==> config.mk <==
export PLATFORM = ihp-sg13g2
export DESIGN_NAME = des_round_ctrl_flat
export DESIGN_NICKNAME = d
export VERILOG_FILES = /design/src/rtl/des_pkg.sv /design/src/rtl/des_round_ctrl_if.sv /design/src/rtl/des_shift_sched.sv /design/src/rtl/des_round_ctrl.sv /design/src/flat_wrapper.sv
export SDC_FILE = /design/constraint.sdc
export NUM_CORES = 1
export LEC_CHECK = 0
export BUFFER_PORTS_ARGS = -buffer_cell sg13g2_buf_2
export CAP_MARGIN = 20
export CORE_AREA = 17 17 80 83
export DETAILED_ROUTE_END_ITERATION = 10
export DIE_AREA = 0 0 97 100
export GPL_TIMING_DRIVEN = 1
export PLACE_DENSITY = 0.48
export SYNTH_ARGS = -nofsm -noshare
export SYNTH_HDL_FRONTEND = slang
export SYNTH_HIERARCHICAL = 1
export SYNTH_SLANG_ARGS = --single-unit
==> constraint.sdc <==
create_clock -name clk -period 1.53 [get_ports clk]
set_clock_uncertainty 0.15 [all_clocks]
set_input_delay 0.0765 -clock clk [delete_from_list [all_inputs] [get_ports clk]]
set_output_delay 0.0765 -clock clk [all_outputs]
set_load 0.05 [all_outputs]
==> src/rtl/des_pkg.sv <==
// rtl/des_pkg.sv - shared types, widths and key-rotation schedules for the DES round sequencer
package des_pkg;

    localparam int RND_IDX_W   = 4;
    localparam int KEY_SHIFT_W = 2;

    typedef logic [RND_IDX_W-1:0]   rnd_idx_t;
    typedef logic [KEY_SHIFT_W-1:0] key_shift_t;

    typedef enum logic [1:0] {
        IDLE  = 2'd0,
        ROUND = 2'd1,
        FINAL = 2'd2,
        OUT   = 2'd3
    } state_t;

    // Decrypt starts with a zero shift: C0/D0 after the full 28-bit rotation already yields K16.
    localparam key_shift_t ENC_SHIFT [16] = '{
        2'd1, 2'd1, 2'd2, 2'd2, 2'd2, 2'd2, 2'd2, 2'd2,
        2'd1, 2'd2, 2'd2, 2'd2, 2'd2, 2'd2, 2'd2, 2'd1
    };

    localparam key_shift_t DEC_SHIFT [16] = '{
        2'd0, 2'd1, 2'd2, 2'd2, 2'd2, 2'd2, 2'd2, 2'd2,
        2'd1, 2'd2, 2'd2, 2'd2, 2'd2, 2'd2, 2'd2, 2'd1
    };

endpackage

==> src/rtl/des_round_ctrl_if.sv <==
// rtl/des_round_ctrl_if.sv - request, datapath strobe and result handshake bundle of the round sequencer
interface des_round_ctrl_if;
    import des_pkg::*;

    logic       in_valid;
    logic       in_ready;
    logic       in_decrypt;
    logic       ld_en;
    logic       rnd_en;
    rnd_idx_t   rnd_idx;
    key_shift_t key_shift;
    logic       key_dir;
    logic       fin_en;
    logic       out_valid;
    logic       out_ready;
    logic       busy;

    // master: the sequencer; slave: requester, consumer and datapath side
    modport master (
        input  in_valid, in_decrypt, out_ready,
        output in_ready, ld_en, rnd_en, rnd_idx, key_shift, key_dir,
               fin_en, out_valid, busy
    );

    modport slave (
        output in_valid, in_decrypt, out_ready,
        input  in_ready, ld_en, rnd_en, rnd_idx, key_shift, key_dir,
               fin_en, out_valid, busy
    );

endinterface

==> src/rtl/des_shift_sched.sv <==
// rtl/des_shift_sched.sv - combinational decode of round index and mode to the C/D rotate amount
module des_shift_sched
    import des_pkg::*;
(
    input  rnd_idx_t   rnd_idx,
    input  logic       decrypt,
    output key_shift_t key_shift
);

    assign key_shift = decrypt ? DEC_SHIFT[rnd_idx] : ENC_SHIFT[rnd_idx];

endmodule

==> src/rtl/des_round_ctrl.sv <==
// rtl/des_round_ctrl.sv - sequencer that loads, iterates, finalises and hands off one DES block at a time
module des_round_ctrl
    import des_pkg::*;
#(
    parameter int NUM_ROUNDS = 16
) (
    input  logic           clk,
    input  logic           rst,
    des_round_ctrl_if.master bus
);

    localparam rnd_idx_t LAST_IDX = rnd_idx_t'(NUM_ROUNDS - 1);

    state_t     state_q, state_d;
    rnd_idx_t   idx_q, idx_d;
    logic       mode_q, mode_d;
    key_shift_t sched_shift;

    des_shift_sched u_sched (
        .rnd_idx   (idx_q),
        .decrypt   (mode_q),
        .key_shift (sched_shift)
    );

    always_ff @(posedge clk) begin
        if (rst) begin
            state_q <= IDLE;
            idx_q   <= '0;
            mode_q  <= 1'b0;
        end else begin
            state_q <= state_d;
            idx_q   <= idx_d;
            mode_q  <= mode_d;
        end
    end

    always_comb begin
        state_d       = state_q;
        idx_d         = idx_q;
        mode_d        = mode_q;
        bus.in_ready  = 1'b0;
        bus.ld_en     = 1'b0;
        bus.rnd_en    = 1'b0;
        bus.fin_en    = 1'b0;
        bus.out_valid = 1'b0;
        bus.key_shift = '0;

        unique case (state_q)
            IDLE: begin
                bus.in_ready = 1'b1;
                if (bus.in_valid) begin
                    bus.ld_en = 1'b1;
                    mode_d    = bus.in_decrypt;
                    idx_d     = '0;
                    state_d   = ROUND;
                end
            end
            ROUND: begin
                bus.rnd_en    = 1'b1;
                bus.key_shift = sched_shift;
                // The index parks on the last round so the datapath sees a stable value afterwards.
                if (idx_q == LAST_IDX) begin
                    state_d = FINAL;
                end else begin
                    idx_d = idx_q + rnd_idx_t'(1);
                end
            end
            FINAL: begin
                bus.fin_en = 1'b1;
                state_d    = OUT;
            end
            OUT: begin
                bus.out_valid = 1'b1;
                if (bus.out_ready) begin
                    state_d = IDLE;
                end
            end
            default: begin
                state_d = IDLE;
            end
        endcase
    end

    assign bus.rnd_idx = idx_q;
    assign bus.key_dir = mode_q;
    assign bus.busy    = (state_q != IDLE);

endmodule

==> src/flat_wrapper.sv <==
// flat-port wrapper written by rule: the top's interface ports become plain ports
module des_round_ctrl_flat import des_pkg::*;
#(
    parameter int NUM_ROUNDS = 16
)
  (clk, rst, bus_in_valid, bus_in_decrypt, bus_out_ready, bus_in_ready, bus_ld_en, bus_rnd_en, bus_rnd_idx, bus_key_shift, bus_key_dir, bus_fin_en, bus_out_valid, bus_busy);
  des_round_ctrl_if bus_i ();
  input  logic clk;
  input  logic rst;
  input wire logic [$bits(bus_i.in_valid)-1:0] bus_in_valid;
  input wire logic [$bits(bus_i.in_decrypt)-1:0] bus_in_decrypt;
  input wire logic [$bits(bus_i.out_ready)-1:0] bus_out_ready;
  output wire logic [$bits(bus_i.in_ready)-1:0] bus_in_ready;
  output wire logic [$bits(bus_i.ld_en)-1:0] bus_ld_en;
  output wire logic [$bits(bus_i.rnd_en)-1:0] bus_rnd_en;
  output wire logic [$bits(bus_i.rnd_idx)-1:0] bus_rnd_idx;
  output wire logic [$bits(bus_i.key_shift)-1:0] bus_key_shift;
  output wire logic [$bits(bus_i.key_dir)-1:0] bus_key_dir;
  output wire logic [$bits(bus_i.fin_en)-1:0] bus_fin_en;
  output wire logic [$bits(bus_i.out_valid)-1:0] bus_out_valid;
  output wire logic [$bits(bus_i.busy)-1:0] bus_busy;
  assign bus_i.in_valid = bus_in_valid;
  assign bus_i.in_decrypt = bus_in_decrypt;
  assign bus_i.out_ready = bus_out_ready;
  assign bus_in_ready = bus_i.in_ready;
  assign bus_ld_en = bus_i.ld_en;
  assign bus_rnd_en = bus_i.rnd_en;
  assign bus_rnd_idx = bus_i.rnd_idx;
  assign bus_key_shift = bus_i.key_shift;
  assign bus_key_dir = bus_i.key_dir;
  assign bus_fin_en = bus_i.fin_en;
  assign bus_out_valid = bus_i.out_valid;
  assign bus_busy = bus_i.busy;
  des_round_ctrl #(.NUM_ROUNDS(NUM_ROUNDS)) u_core (.clk(clk), .rst(rst), .bus(bus_i));
endmodule
== Yosys cells after proc, flatten, opt, wreduce, memory -nomap -nowiden ==
Memories as Yosys holds them, arrays and structs flattened.
Cells that the tools add are included.

* Output and inout bits: 13
* ROM bits: 64
* Word-level logic and storage cells: 41
* Input bits: 5
* Memories kept: 2
* Bits in registers: 7

{| class="wikitable"
|+ Memories
! memory !! depth !! width !! rd ports !! clocked after memory_dff !! write ports !! line !! source
|-
| (no name shown) || 16 || 2 || 1 || 0 || 0 || des_shift_sched.sv:10 || <nowiki>assign key_shift = decrypt ? DEC_SHIFT[rnd_idx] : ENC_SHIFT[rnd_idx];</nowiki>
|-
| (no name shown) || 16 || 2 || 1 || 0 || 0 || des_shift_sched.sv:10 ||
|}

* Multiplexer cells: 19
* Bitwise logic cells: 1
* Add/subtract/negate cells: 1
* Eq/ne operators: 8
* Order comparisons: 1
* Reductions and logical operators: 6

{| class="wikitable"
|+ Operators with widths
! kind !! count
|-
| 2-to-1 mux 2 bit || 9
|-
| 2-to-1 mux 4 bit || 2
|-
| one-hot mux 2 bit (4 select lines) || 1
|-
| one-hot mux 4 bit (2 select lines) || 1
|-
| 2-to-1 mux 1 bit || 6
|-
| != test 2 bit, second input constant || 3
|-
| AND reduction 3 bit || 2
|-
| greater-or-equal comparator 5 bit, second input constant || 1
|-
| inverter 4 -> 5 bit || 1
|-
| adder 4 x 1 -> 4 bit, second input constant || 1
|-
| == test 2 bit, second input constant || 2
|-
| == test 4 bit, second input constant || 1
|-
| nonzero test 2 bit || 2
|-
| == test 2 x 1 -> 1 bit, second input constant || 1
|-
| zero test 2 bit || 1
|-
| != test 2 x 1 -> 1 bit, second input constant || 1
|-
| AND reduction 2 bit || 1
|}

== Depth between registers and ports, before layout ==
Gate-level depths: netlist of the first run.

* Depth in word-level cells: 6
* Depth in mapped cells: 5
* Depth with buffers taken out: 5

== Hierarchy ==
Netlist of the first run, hierarchy kept.

{| class="wikitable"
|+ Modules (own cells, without submodules)
! module !! cells each !! sequential area each (sq um) !! times used !! area an instance (sq um)
|-
| des_round_ctrl || 45 || 342.9 || 1 || 696.7
|-
| des_shift_sched || 9 || 0.0 || 1 || 85.2
|}

== Worst setup path after synthesis of the first run ==
Ideal clock, no wire load.

* Kind: reg-to-reg
* Start: reg u_core.state_q[0]
* End: reg u_core.idx_q[1], in the netlist u_core/bus.rnd_idx[1]
* Cell stages (with the launch flop): 5
* Period minus slack after synthesis: 1231 ps
* Library setup time: 119 ps
* Data arrival time: 962 ps
* Required time: 1261 ps
* Path buffers: 0
* Path slack: 299 ps
* Path through: dfrbpq_1 > nor2_1 > nand2_2 > and4_1 > a21o_1

* Word-level cells in the longest chain between the ends: 3
* Elaborated cells between the ends (all ways): 7
* Those cells by class: 3 x eq/ne; 1 x mux; 3 x reduce/logical

{| class="wikitable"
|+ RTL lines
! item !! line !! source
|-
| start, declared || des_round_ctrl.sv:14 || <nowiki>state_t state_q, state_d;</nowiki>
|-
| start signal, assigned || des_round_ctrl.sv:31 || <nowiki>state_q <= state_d;</nowiki>
|-
| == test 2 x 1 -> 1 bit or zero test 2 bit (tied branches) || des_round_ctrl.sv:48 || <nowiki>unique case (state_q)</nowiki>
|-
| != test 2 bit (no source line) or nonzero test 2 bit (tied branches) || - ||
|-
| AND reduction 3 bit (no source line) || - ||
|-
| end signal, assigned || des_round_ctrl.sv:32 || <nowiki>idx_q <= idx_d;</nowiki>
|-
| end, declared || des_round_ctrl.sv:15 || <nowiki>rnd_idx_t idx_q, idx_d;</nowiki>
|}

Several ways; a longest one is shown, not always the timed one.
A chain may end at the register's enable or synchronous reset.

== Final worst setup path of the first run ==
* Start: reg u_core.state_q[0]
* End: reg u_core.mode_q, in the netlist u_core/bus.key_dir

* Word-level cells in the longest chain between the ends: 2

{| class="wikitable"
|+ RTL lines
! item !! line !! source
|-
| zero test 2 bit || des_round_ctrl.sv:48 ||
|-
| AND reduction 2 bit (no source line) || - ||
|-
| end signal, assigned || des_round_ctrl.sv:33 || <nowiki>mode_q <= mode_d;</nowiki>
|-
| end, declared || des_round_ctrl.sv:16 || <nowiki>logic mode_q, mode_d;</nowiki>
|}

No other way between the ends.

==> run summary, run 1 <==
OUTCOME
--------------------------------------------------------------------------------------
Status                                                                    finished clean

TIMING
--------------------------------------------------------------------------------------
Setup Viol. Count Final                                                              0
Slew @ Worst Pin                                                              0.169 ns
Final clock period utilization by the worst path                                 80.8%
Final hold slack                                                             0.0324 ns
Unrepaired setup endpoints after global routing                                  false
Final min period                                                               1.24 ns
Number of hold violations in the final report                                        0
Slew margin rel.                                                                 93.3%
Number of max-fanout violations in the final report                                  0
Fmax                                                                           809 MHz
TNS Setup                                                                         0 ns
Max Slew Vio Count                                                                   0
Post-route setup slack                                                        0.294 ns

PLACEMENT
--------------------------------------------------------------------------------------
Half-perimeter wire length of the detailed placement result                    1350 um
Dpl cell area                                                                 994 um^2
Cell count after placement                                                          79
Placer congestion estimate                                                       0.493
Count of input and output buffers                                                   17
Minimum setup slack after placement                                           0.473 ns

FINISH
--------------------------------------------------------------------------------------
N_diodes                                                                             0
Storage element area                                                          343 um^2
Final standard cell count with taps included and fillers excluded                   86
Final cell utilization of the core                                               28.5%
# fillers                                                                          267
# nets final                                                                        92
Area of the multi-input gates                                                 394 um^2
Share of final-layout standard cells stronger than drive strength 1              27.9%
Post-layout instance area                                                    1080 um^2
Area added between synthesis and finish                                          37.6%

ROUTE
--------------------------------------------------------------------------------------
DRC violations left                                                                  0
First-pass iteration count of the detailed router                                    2
1st-iter DRT viols                                                                  19
Count of vias placed by the detailed router                                        435
Post-DRT Antenna Nets                                                                0
Avg Vias per Cell                                                                 5.06
Total routed wirelength                                                        1640 um
WL/cell                                                                        19.1 um

POWER AND IR DROP
--------------------------------------------------------------------------------------
Worst IR drop on VDD                                                         0.00296 V
Overall power of the completed layout                                         0.530 mW
PD cells                                                                   492 nW/um^2
Leakage dissipation                                                             172 nW

DIE
--------------------------------------------------------------------------------------
Ports placed on the boundary                                                        18
Initial Util                                                                     20.7%
Standard cell core area                                                      3770 um^2
Chip height                                                                     100 um
Chip width                                                                       97 um
Tapcells                                                                             0
Total Die Area                                                               9700 um^2
Row cnt                                                                             16

GLOBAL ROUTE
--------------------------------------------------------------------------------------
Vias in the first global route                                                     455
Initial antenna violation count                                                      0
Wire length of the first global-routing pass                                   2700 um
Overflow after GRT                                                                   0
Busiest layer in global routing                                                 Metal2
Metal2 Track Usage GR                                                            5.86%
Metal3 layer usage reported by global route                                      4.86%
Maximum number of pins on one net before global-route repair                         9
Metal4 usage in global routing                                                      0%
Gr usage total                                                                   2.65%

SYNTHESIS
--------------------------------------------------------------------------------------
Complex-gate fraction of the synthesized area                                    14.8%
Register bit total from synthesis                                                    7
Cell area after technology mapping                                            782 um^2
Leading area contributor after synthesis                                      dfrbpq_1
Synth top area share                                                             43.9%
Top cells by area, synth                                                  dfrbpq_1 44%, and2_1 5.8%, o21ai_1 5.8%
Most instantiated library cell after synthesis                                dfrbpq_1
Cell count after synthesis                                                          54
Post-synthesis share of cell area spent on and, or, nand and nor gates           33.6%
Combinational family with the most area after synthesis                   simple AND/OR/NAND/NOR gates
Yosys Warn Count                                                                     5
Top FF cell, synth                                                            dfrbpq_1
Part of the Yosys area used for sequential elements                              43.9%
Post-synthesis area per instance                                             14.5 um^2
Xor-xnor portion of the synthesized cell area                                    1.86%
Most frequent cells after synthesis                                       7 x dfrbpq_1, 5 x and2_1, 5 x inv_1, 5 x nand2_1, 5 x o21ai_1
Number of distinct standard cells referenced by the synthesized netlist             23
Share of cell area taken by muxes after synthesis                                   0%

WORST HOLD PATH
--------------------------------------------------------------------------------------
Class of the tightest hold or removal check                                  in -> reg

WORST SETUP PATH
--------------------------------------------------------------------------------------
Biggest fanout along the worst timing path                                           6
Worst Setup Start Kind                                                        register
Family of cells with the greatest summed delay on the critical path       buffers and inverters
Highest-delay cell along the critical path                                dlygate4sd3_1
CP Cell Sequence                                                          nor2_1, nand2_2, nand2_1, a21oi_1, dlygate4sd3_1
Buffers & Inverters on Critical Path                                                 1
Kind of capture point of the worst setup path                                 register
Class of the most critical setup path                                       reg -> reg
Maximum single-stage delay on the critical path                                0.37 ns
Data required time at the worst endpoint                                       1.42 ns
Arrival time worst endpoint                                                    1.13 ns

CLOCK TREE
--------------------------------------------------------------------------------------
Number of buffers on the longest clock path                                          2
Inserted Clock Buffers                                                               3
Clock transition at the registers of the reported paths                        0.05 ns
Total setup buffers inserted after CTS                                               0
Skew-Pair Late Insertion Delay                                                 0.15 ns
Number of H-tree levels                                                              1
Cell at the root of the clock tree                                               buf_2
CTS tree                                                                          done
Sinks on Clock Net                                                                   7

JOB
--------------------------------------------------------------------------------------
Number of violations of the max-capacitance limit                                    0

## routing by layer
layer	wire length, um	vias up	share of wire (%)
Metal1	-	246	-
Metal2	791	189	48
Metal3	848	0	52
Metal4	0	0	0
Metal5	0	-	0
## sequential cells by signal (all words and copies together) (netlist names)
name / cells
u_core/bus.rnd_idx: 4
u_core/state_q: 2
u_core/bus.key_dir: 1
## cell usage in the layout (no fill, tap or decap)
| cell type | Yosys | final |
|---|---|---|
| and2_1 | 5 | 5 |
| and3_1 | 1 | 1 |
| a21oi_1 | 4 | 4 |
| nand2_2 | 1 | 1 |
| nor2b_1 | 3 | 3 |
| nand2_1 | 5 | 5 |
| and4_1 | 2 | 2 |
| dlygate4sd3_1 | 0 | 3 |
| nand3b_1 | 1 | 1 |
| a21o_1 | 1 | 1 |
| inv_1 | 5 | 6 |
| a22oi_1 | 2 | 2 |
| nor2_1 | 2 | 2 |
| buf_1 | 0 | 2 |
| buf_2 | 0 | 20 |
| nor4_1 | 1 | 1 |
| nor2_2 | 1 | 1 |
| tiehi | 1 | 7 |
| dfrbpq_1 | 7 | 7 |
| nor3_1 | 2 | 2 |
| o21ai_1 | 5 | 5 |
| nand2b_2 | 1 | 1 |
| xnor2_1 | 1 | 1 |
| inv_4 | 1 | 1 |
| nand4_1 | 1 | 1 |
| nand3_1 | 1 | 1 |
## power breakdown
group	switching [mW]	internal (mW)
registers	0.0177	0.272
clock network	0.0427	0.0407
logic	0.101	0.0562
## path summary, 6_finish.rpt
check / from / slack, ns / end / cells after the start
min: bus_in_valid / 0.03 / u_core/state_q[0]$_SDFFE_PP0P_ / 3
max reg2reg: u_core/state_q[0]$_SDFFE_PP0P_ / 0.29 / u_core/bus.key_dir$_SDFFE_PP0P_ / 5
min reg2reg: u_core/state_q[1]$_SDFFE_PP0P_ / 0.19 / u_core/state_q[1]$_SDFFE_PP0P_ / 2
max: u_core/state_q[0]$_SDFFE_PP0P_ / 0.29 / u_core/bus.key_dir$_SDFFE_PP0P_ / 5
## area by class of cell
| class | instances | area share, % |
|---|---|---|
| clock buffers | 3 | 2.53 |
| clock inverters | 1 | 0.506 |
| inverters | 6 | 3.54 |
| multi-input cells | 40 | 36.6 |
| flip-flops and latches | 7 | 31.9 |
| tie cells | 7 | 4.72 |
| repair buffers | 22 | 20.2 |
## what timing repair did
action / 4_1_cts / 5_1_grt
hold buffers: 3 / 0
hold endpoints to repair: 3 / 0
endpoints found under the setup margin: 0 / 0
gates resized for setup: 0 / 0
## worst register-to-register path: stages, from the launching register on
cell and delay, ns:
dfrbpq_1 0.22, nor2_1 0.16, nand2_2 0.11, nand2_1 0.05, a21oi_1 0.06, dlygate4sd3_1 0.37
## cells by family (layout without fill, tap and decap cells)
logic type | Yosys count | count (layout)
other cells | 1 | 7
flops | 7 | 7
buf+inv | 6 | 32
simple gates | 27 | 27
compound gates | 12 | 12
xor+xnor | 1 | 1
(Power assumes the default switching activity.)
==> run 2: changes to the inputs <==
--- a/config.mk
+++ b/config.mk
@@ -11,7 +11,7 @@
 export DETAILED_ROUTE_END_ITERATION = 10
 export DIE_AREA = 0 0 97 100
 export GPL_TIMING_DRIVEN = 1
-export PLACE_DENSITY = 0.48
+export PLACE_DENSITY = 0.5
 export SYNTH_ARGS = -nofsm -noshare
 export SYNTH_HDL_FRONTEND = slang
 export SYNTH_HIERARCHICAL = 1
==> constraint.sdc (replaced) <==
create_clock -name clk -period 0.99 [get_ports clk]
set_clock_uncertainty 0.15 [all_clocks]
set_input_delay 0.0495 -clock clk [delete_from_list [all_inputs] [get_ports clk]]
set_output_delay 0.0495 -clock clk [all_outputs]
set_load 0.05 [all_outputs]
==> run 2 against run 1 <==
  * The flow now finishes with violations (setup timing)
  * First-iteration DRC count rose to 3.9 times the previous value
  * Maximum frequency up 18%
  * Sequential share of layout area shrank 5.8 points
  * Combinational power is 110% higher
  * Critical endpoint is now u_core/bus.rnd_idx[1]$_SDFFE_PP0P_
  * Non-clock buffer count is 18 higher
  * Largest cell class is now non-clock buffers
  * Critical path type unchanged
==> run summary, run 2 (synthesized netlist as in run 1, its figures left out) <==
CLOCK TREE
----------------------------------------------------------------------------------
Cell at the root of the clock tree                                           buf_2
Clock transition at the registers of the reported paths                    0.05 ns
Inserted Clock Buffers                                                           3
CTS tree                                                                      done
Number of buffers on the longest clock path                                      2
Sinks on Clock Net                                                               7
Skew-Pair Late Insertion Delay                                             0.15 ns
Number of H-tree levels                                                          1

GLOBAL ROUTE
----------------------------------------------------------------------------------
Initial antenna violation count                                                  0
Maximum number of pins on one net before global-route repair                     7
Gr usage total                                                               3.00%
Overflow after GRT                                                               0
Vias in the first global route                                                 495
Wire length of the first global-routing pass                               3030 um

FINISH
----------------------------------------------------------------------------------
Area added between synthesis and finish                                      71.5%
N_diodes                                                                         0
Commonest non-fill, non-tap cells in the layout                       21 x buf_2, 11 x buf_1, 7 x tiehi
Leading cell type in the layout, fill and taps excluded                      buf_2
# nets final                                                                   110
Final standard cell count with taps included and fillers excluded              104
Share of final-layout standard cells stronger than drive strength 1          39.4%
Post-layout instance area                                                1340 um^2
# fillers                                                                      268
Final cell utilization of the core                                           35.5%
Flip-flop count of the largest register, all copies and words added              4

DIE
----------------------------------------------------------------------------------
Row cnt                                                                         16
Chip height                                                                 100 um
Total Die Area                                                           9700 um^2
Chip width                                                                   97 um
Ports placed on the boundary                                                    18
Tapcells                                                                         0
Standard cell core area                                                  3770 um^2
Initial Util                                                                 20.7%

ROUTE
----------------------------------------------------------------------------------
Wire length on Metal4                                                        21 um
Post-DRT Antenna Nets                                                            0
Total routed wirelength                                                    1970 um
First-pass iteration count of the detailed router                                4
Count of vias placed by the detailed router                                    512
WL/cell                                                                    19.0 um
Avg Vias per Cell                                                             4.92
Routed length on Metal3                                                     888 um
DRC violations left                                                              0
1st-iter DRT viols                                                              75
DRT Metal2 WL                                                              1060 um

TIMING
----------------------------------------------------------------------------------
Max Slew Vio Count                                                               0
Unrepaired setup endpoints after global routing                               true
Final clock period utilization by the worst path                              106%
Slew margin rel.                                                             95.4%
Post-route setup slack                                                  -0.0568 ns
Final min period                                                           1.05 ns
Fmax                                                                       955 MHz
Setup Viol. Count Final                                                          3
Final hold slack                                                          0.168 ns
Slew @ Worst Pin                                                          0.115 ns
Number of max-fanout violations in the final report                              0
Number of hold violations in the final report                                    0

WORST SETUP PATH
----------------------------------------------------------------------------------
Highest-delay cell along the critical path                                dfrbpq_2
Slack of the worst reg-to-reg path                                        -0.06 ns
Maximum single-stage delay on the critical path                            0.21 ns
CP Cell Sequence                                                      buf_1, and4_1, nand3b_1, and4_1, a21o_1
Data required time at the worst endpoint                                   0.88 ns
Worst Setup Start Kind                                                    register
Biggest fanout along the worst timing path                                       4
Kind of capture point of the worst setup path                             register
Arrival time worst endpoint                                                0.93 ns
CP dominant cell by count                                                   and4_1
Class of the most critical setup path                                   reg -> reg

PLACEMENT
----------------------------------------------------------------------------------
Cell count after placement                                                      85
Count of input and output buffers                                               17
Dpl cell area                                                            1050 um^2
Half-perimeter wire length of the detailed placement result                1440 um
Placer congestion estimate                                                   0.502
Minimum setup slack after placement                                      0.0135 ns

POWER AND IR DROP
----------------------------------------------------------------------------------
Portion of total power attributed to sequential cells                        49.3%
Net switching power                                                       0.270 mW
Part of the power in the clock network                                       14.4%
Leakage dissipation                                                         157 nW
Sw Ratio                                                                     29.9%
PD cells                                                               674 nW/um^2
Share of power burned in combinational logic                                 36.3%
Internal power                                                            0.633 mW
Worst IR drop on VDD                                                     0.00339 V

JOB
----------------------------------------------------------------------------------
Number of violations of the max-capacitance limit                                0

OUTCOME
----------------------------------------------------------------------------------
Status                                                                complete, but fails checks
Violations in the final reports                                       setup timing

WORST HOLD PATH
----------------------------------------------------------------------------------
Class of the tightest hold or removal check                             reg -> reg

-- run 2: cell count changes in the layout (fill, tap and decap cells not counted), moves of 4 or more --
cell,change
buf_8,+5
dfrbpq_1,-4
dfrbpq_2,+4
buf_1,+9
-- run 2: layout make-up --
type	count	area [um^2]	area share, %
repair buffers	40	455	34.0
clock buffers	3	27.2	2.03
multi-input cells	40	412	30.7
clock inverters	1	5.44	0.406
flip-flops and latches	7	350	26.1
tie cells	7	50.8	3.79
inverters	6	39.9	2.98
-- run 2: per-layer routing --
metal	track usage (%)	part of all wire [%]	vias to the layer above
Metal2	7.62	54	220
Metal3	4.79	45	6
Metal5	0	0	-
Metal4	0	1.1	0
Metal1	-	-	286
-- run 2: final timing paths --
kind              depth (start not counted)                               start                                  to
setup / recovery                          5  u_core/bus.rnd_idx[2]$_SDFFE_PP0P_  u_core/bus.rnd_idx[1]$_SDFFE_PP0P_
hold / removal                            2     u_core/bus.key_dir$_SDFFE_PP0P_     u_core/bus.key_dir$_SDFFE_PP0P_
setup reg to reg                          5  u_core/bus.rnd_idx[2]$_SDFFE_PP0P_  u_core/bus.rnd_idx[1]$_SDFFE_PP0P_
hold reg to reg                           2     u_core/bus.key_dir$_SDFFE_PP0P_     u_core/bus.key_dir$_SDFFE_PP0P_
-- run 2: power by group through the flow --
| stage | registers, mW | logic (mW) | clock network [mW] |
|---|---|---|---|
| 2_1_floorplan | 0.505 | 0.115 | 0 |
| 3_3_place_gp | 0.454 | 0.242 | 0 |
| 3_5_place_dp | 0.456 | 0.244 | 0 |
| 4_1_cts | 0.446 | 0.300 | 0.138 |
| 5_1_grt | 0.448 | 0.351 | 0.154 |
| 6_report | 0.445 | 0.328 | 0.130 |
-- run 2: worst max-delay path, delay by kind of cell (launching register included) --
kind | cells | cell delay [ns]
AND/OR/NAND/NOR | 3 | 0.42
flip-flops | 1 | 0.21
buffers and inverters | 1 | 0.09
AO/OA/AOI/OAI | 1 | 0.07
-- run 2: timing repair --
action	CTS	global route
pin swaps	4	7
resized for setup	11	10
hold buffers	4	0
setup buffers	6	5
endpoints found under the hold margin	3	0
endpoints found under the setup margin	6	13
-- run 2: stage by stage --
step                power, mW  TNS [ns]
floorplan               0.620   -0.0643
global placement        0.695         0
detailed placement      0.700         0
CTS                     0.884   -0.0726
global route            0.953    -0.391
finish                  0.903   -0.0820
==> run 3: changes to the inputs <==
--- a/config.mk
+++ b/config.mk
@@ -12,6 +12,7 @@
 export DIE_AREA = 0 0 97 100
 export GPL_TIMING_DRIVEN = 1
 export PLACE_DENSITY = 0.5
+export RECOVER_POWER = 50
 export SYNTH_ARGS = -nofsm -noshare
 export SYNTH_HDL_FRONTEND = slang
 export SYNTH_HIERARCHICAL = 1
==> run 3 against run 2 <==
  * The flow still finishes with violations (setup timing)
  * Highest routed layer unchanged
  * Power shrank 0.68%
  * Worst hold slack lost 0.0020 ns
  * Final cell count is the same
  * Die area is the same
  * Setup slack is essentially flat
  * Clock power is essentially flat
  * Sequential power is essentially flat
  * Design area shrank 0.68%
  * First-iteration DRC count shrank 13%
  * Maximum frequency is essentially flat
  * Utilization shrank 0.24 points
==> run summary, run 3 (synthesized netlist as in run 1, its figures left out) <==
WORST SETUP PATH
----------------------------------------------------------------------------------
Worst Setup Start Kind                                                    register
Critical path origin                                                  u_core/bus.rnd_idx[2]$_SDFFE_PP0P_
CP dominant cell by count                                                   and4_1
Data required time at the worst endpoint                                   0.88 ns
Highest-delay cell along the critical path                                dfrbpq_2
Number of cells traversed by the worst register-to-register path                 5
Kind of capture point of the worst setup path                             register
CP Cell Sequence                                                      buf_1, and4_1, nand3b_1, and4_1, a21o_1
Arrival time worst endpoint                                                0.93 ns
Slack of the worst reg-to-reg path                                        -0.06 ns
Family of cells with the greatest summed delay on the critical path   simple AND/OR/NAND/NOR gates
Logic depth of the worst setup path including buffers                            5
Class of the most critical setup path                                   reg -> reg
Reg2reg end                                                           u_core/bus.rnd_idx[1]$_SDFFE_PP0P_
Biggest fanout along the worst timing path                                       4
Crit Reg-Reg Startpoint                                               u_core/bus.rnd_idx[2]$_SDFFE_PP0P_
Maximum single-stage delay on the critical path                            0.21 ns
End of the critical path                                              u_core/bus.rnd_idx[1]$_SDFFE_PP0P_
Buffers & Inverters on Critical Path                                             1

ROUTE
----------------------------------------------------------------------------------
Wire length on Metal4                                                        21 um
WL/cell                                                                    18.9 um
First-pass iteration count of the detailed router                                4
Total routed wirelength                                                    1960 um
Avg Vias per Cell                                                             4.92
DRT Metal2 WL                                                              1060 um
1st-iter DRT viols                                                              65
Routed length on Metal3                                                     879 um
DRC violations left                                                              0
Post-DRT Antenna Nets                                                            0
Count of vias placed by the detailed router                                    512

WORST HOLD PATH
----------------------------------------------------------------------------------
Worst hold path depth                                                            2
Class of the tightest hold or removal check                             reg -> reg

FINISH
----------------------------------------------------------------------------------
Share of final-layout standard cells stronger than drive strength 1          34.6%
Area added between synthesis and finish                                      70.3%
N_diodes                                                                         0
Post-layout instance area                                                1330 um^2
# nets final                                                                   110
Flip-flop count of the largest register, all copies and words added              4
Final standard cell count with taps included and fillers excluded              104
Commonest non-fill, non-tap cells in the layout                       16 x buf_2, 16 x buf_1, 7 x tiehi

TIMING
----------------------------------------------------------------------------------
Setup Viol. Count Final                                                          2
Slew margin rel.                                                             91.2%
Fmax                                                                       955 MHz
Number of max-fanout violations in the final report                              0
Final clock period utilization by the worst path                              106%
Number of hold violations in the final report                                    0
Max Slew Vio Count                                                               0
Unrepaired setup endpoints after global routing                               true
Slew @ Worst Pin                                                          0.220 ns
Post-route setup slack                                                  -0.0569 ns
Final min period                                                           1.05 ns

POWER AND IR DROP
----------------------------------------------------------------------------------
Part of the power in the clock network                                       14.5%
Share of power burned in combinational logic                                 35.8%
Worst IR drop on VDD                                                     0.00338 V
Net switching power                                                       0.270 mW
Sw Ratio                                                                     30.1%
Portion of total power attributed to sequential cells                        49.6%
Internal power                                                            0.627 mW
Leakage dissipation                                                         157 nW
PD cells                                                               674 nW/um^2

OUTCOME
----------------------------------------------------------------------------------
Status                                                                complete, but fails checks
Violations in the final reports                                       setup timing

GLOBAL ROUTE
----------------------------------------------------------------------------------
Maximum number of pins on one net before global-route repair                     7
Vias in the first global route                                                 495
Initial antenna violation count                                                  0
Wire length of the first global-routing pass                               3030 um
Overflow after GRT                                                               0
Gr usage total                                                               3.00%

CLOCK TREE
----------------------------------------------------------------------------------
Clock transition at the registers of the reported paths                    0.05 ns
Inserted Clock Buffers                                                           3
Sinks on Clock Net                                                               7
Number of H-tree levels                                                          1
CTS tree                                                                      done
Cell at the root of the clock tree                                           buf_2
Number of buffers on the longest clock path                                      2
Skew-Pair Late Insertion Delay                                             0.15 ns

DIE
----------------------------------------------------------------------------------
Total Die Area                                                           9700 um^2
Tapcells                                                                         0
Initial Util                                                                 20.7%
Chip width                                                                   97 um
Row cnt                                                                         16
Ports placed on the boundary                                                    18
Chip height                                                                 100 um
Standard cell core area                                                  3770 um^2

PLACEMENT
----------------------------------------------------------------------------------
Count of input and output buffers                                               17
Cell count after placement                                                      85
Placer congestion estimate                                                   0.502
Half-perimeter wire length of the detailed placement result                1440 um
Dpl cell area                                                            1050 um^2

JOB
----------------------------------------------------------------------------------
Number of violations of the max-capacitance limit                                0

## run 3: cell types whose count changed in the layout (fill, tap and decap cells not counted)
cell / change
buf_1: +5
buf_2: -5
## run 3: cell type report
class                   instances  area (um^2)
inverters                       6         39.9
tie cells                       7         50.8
clock buffers                   3         27.2
fillers                       273         2440
repair buffers                 40          446
flip-flops and latches          7          350
clock inverters                 1         5.44
multi-input cells              40          412
## run 3: worst min-delay path by stage
stage | startpoint | to | slack, ns
finish | u_core/bus.key_dir$_SDFFE_PP0P_ | u_core/bus.key_dir$_SDFFE_PP0P_ | 0.17
global route | u_core/bus.key_dir$_SDFFE_PP0P_ | u_core/bus.key_dir$_SDFFE_PP0P_ | 0.20
CTS | u_core/bus.key_dir$_SDFFE_PP0P_ | u_core/bus.key_dir$_SDFFE_PP0P_ | 0.17
detailed placement | rst | u_core/bus.key_dir$_SDFFE_PP0P_ | 0.06
global placement | rst | u_core/bus.key_dir$_SDFFE_PP0P_ | 0.06
floorplan | rst | u_core/bus.key_dir$_SDFFE_PP0P_ | -0.05
## run 3: power groups by stage
| stage | Clock [mW] | Combinational (mW) | Sequential (mW) |
|---|---|---|---|
| after floorplan | 0 | 0.115 | 0.505 |
| after global placement | 0 | 0.242 | 0.454 |
| after detailed placement | 0 | 0.244 | 0.456 |
| after CTS | 0.138 | 0.300 | 0.446 |
| after global routing | 0.154 | 0.345 | 0.448 |
| final | 0.130 | 0.322 | 0.445 |
## run 3: worst reg2reg max path: cells and delay by family, from the launching register on
kind / cells / stage delay (ns)
buffers and inverters: 1 / 0.09
AO/OA/AOI/OAI: 1 / 0.07
flip-flops: 1 / 0.21
AND/OR/NAND/NOR: 3 / 0.42
## run 3: what timing repair did
item,4_1_cts,5_1_grt
gates resized for setup,11,10
pin swaps,4,7
endpoints found under the hold margin,3,0
setup buffers,6,5
gates cloned,0,0
hold buffers,4,0
setup endpoints to repair,6,13
## run 3: per-stage QoR
stage | utilization [%] | power [mW] | setup WS, ns | hold WS (ns) | setup TNS (ns)
floorplan | - | 0.620 | -0.0643 | -0.0478 | -0.0643
global placement | 27.8 | 0.695 | 0.0410 | 0.0631 | 0
detailed placement | 27.8 | 0.700 | 0.0135 | 0.0637 | 0
CTS | 33.4 | 0.884 | -0.0401 | 0.168 | -0.0726
global route | 35.3 | 0.947 | -0.0946 | 0.200 | -0.390
finish | 35.3 | 0.897 | -0.0569 | 0.166 | -0.0822
## run 3: metal layers
layer	vias to the layer above	track usage, %	share of wire (%)
Metal3	6	4.79	45
Metal1	286	-	-
Metal4	0	0	1.1
Metal2	220	7.62	54
Metal5	-	0	0
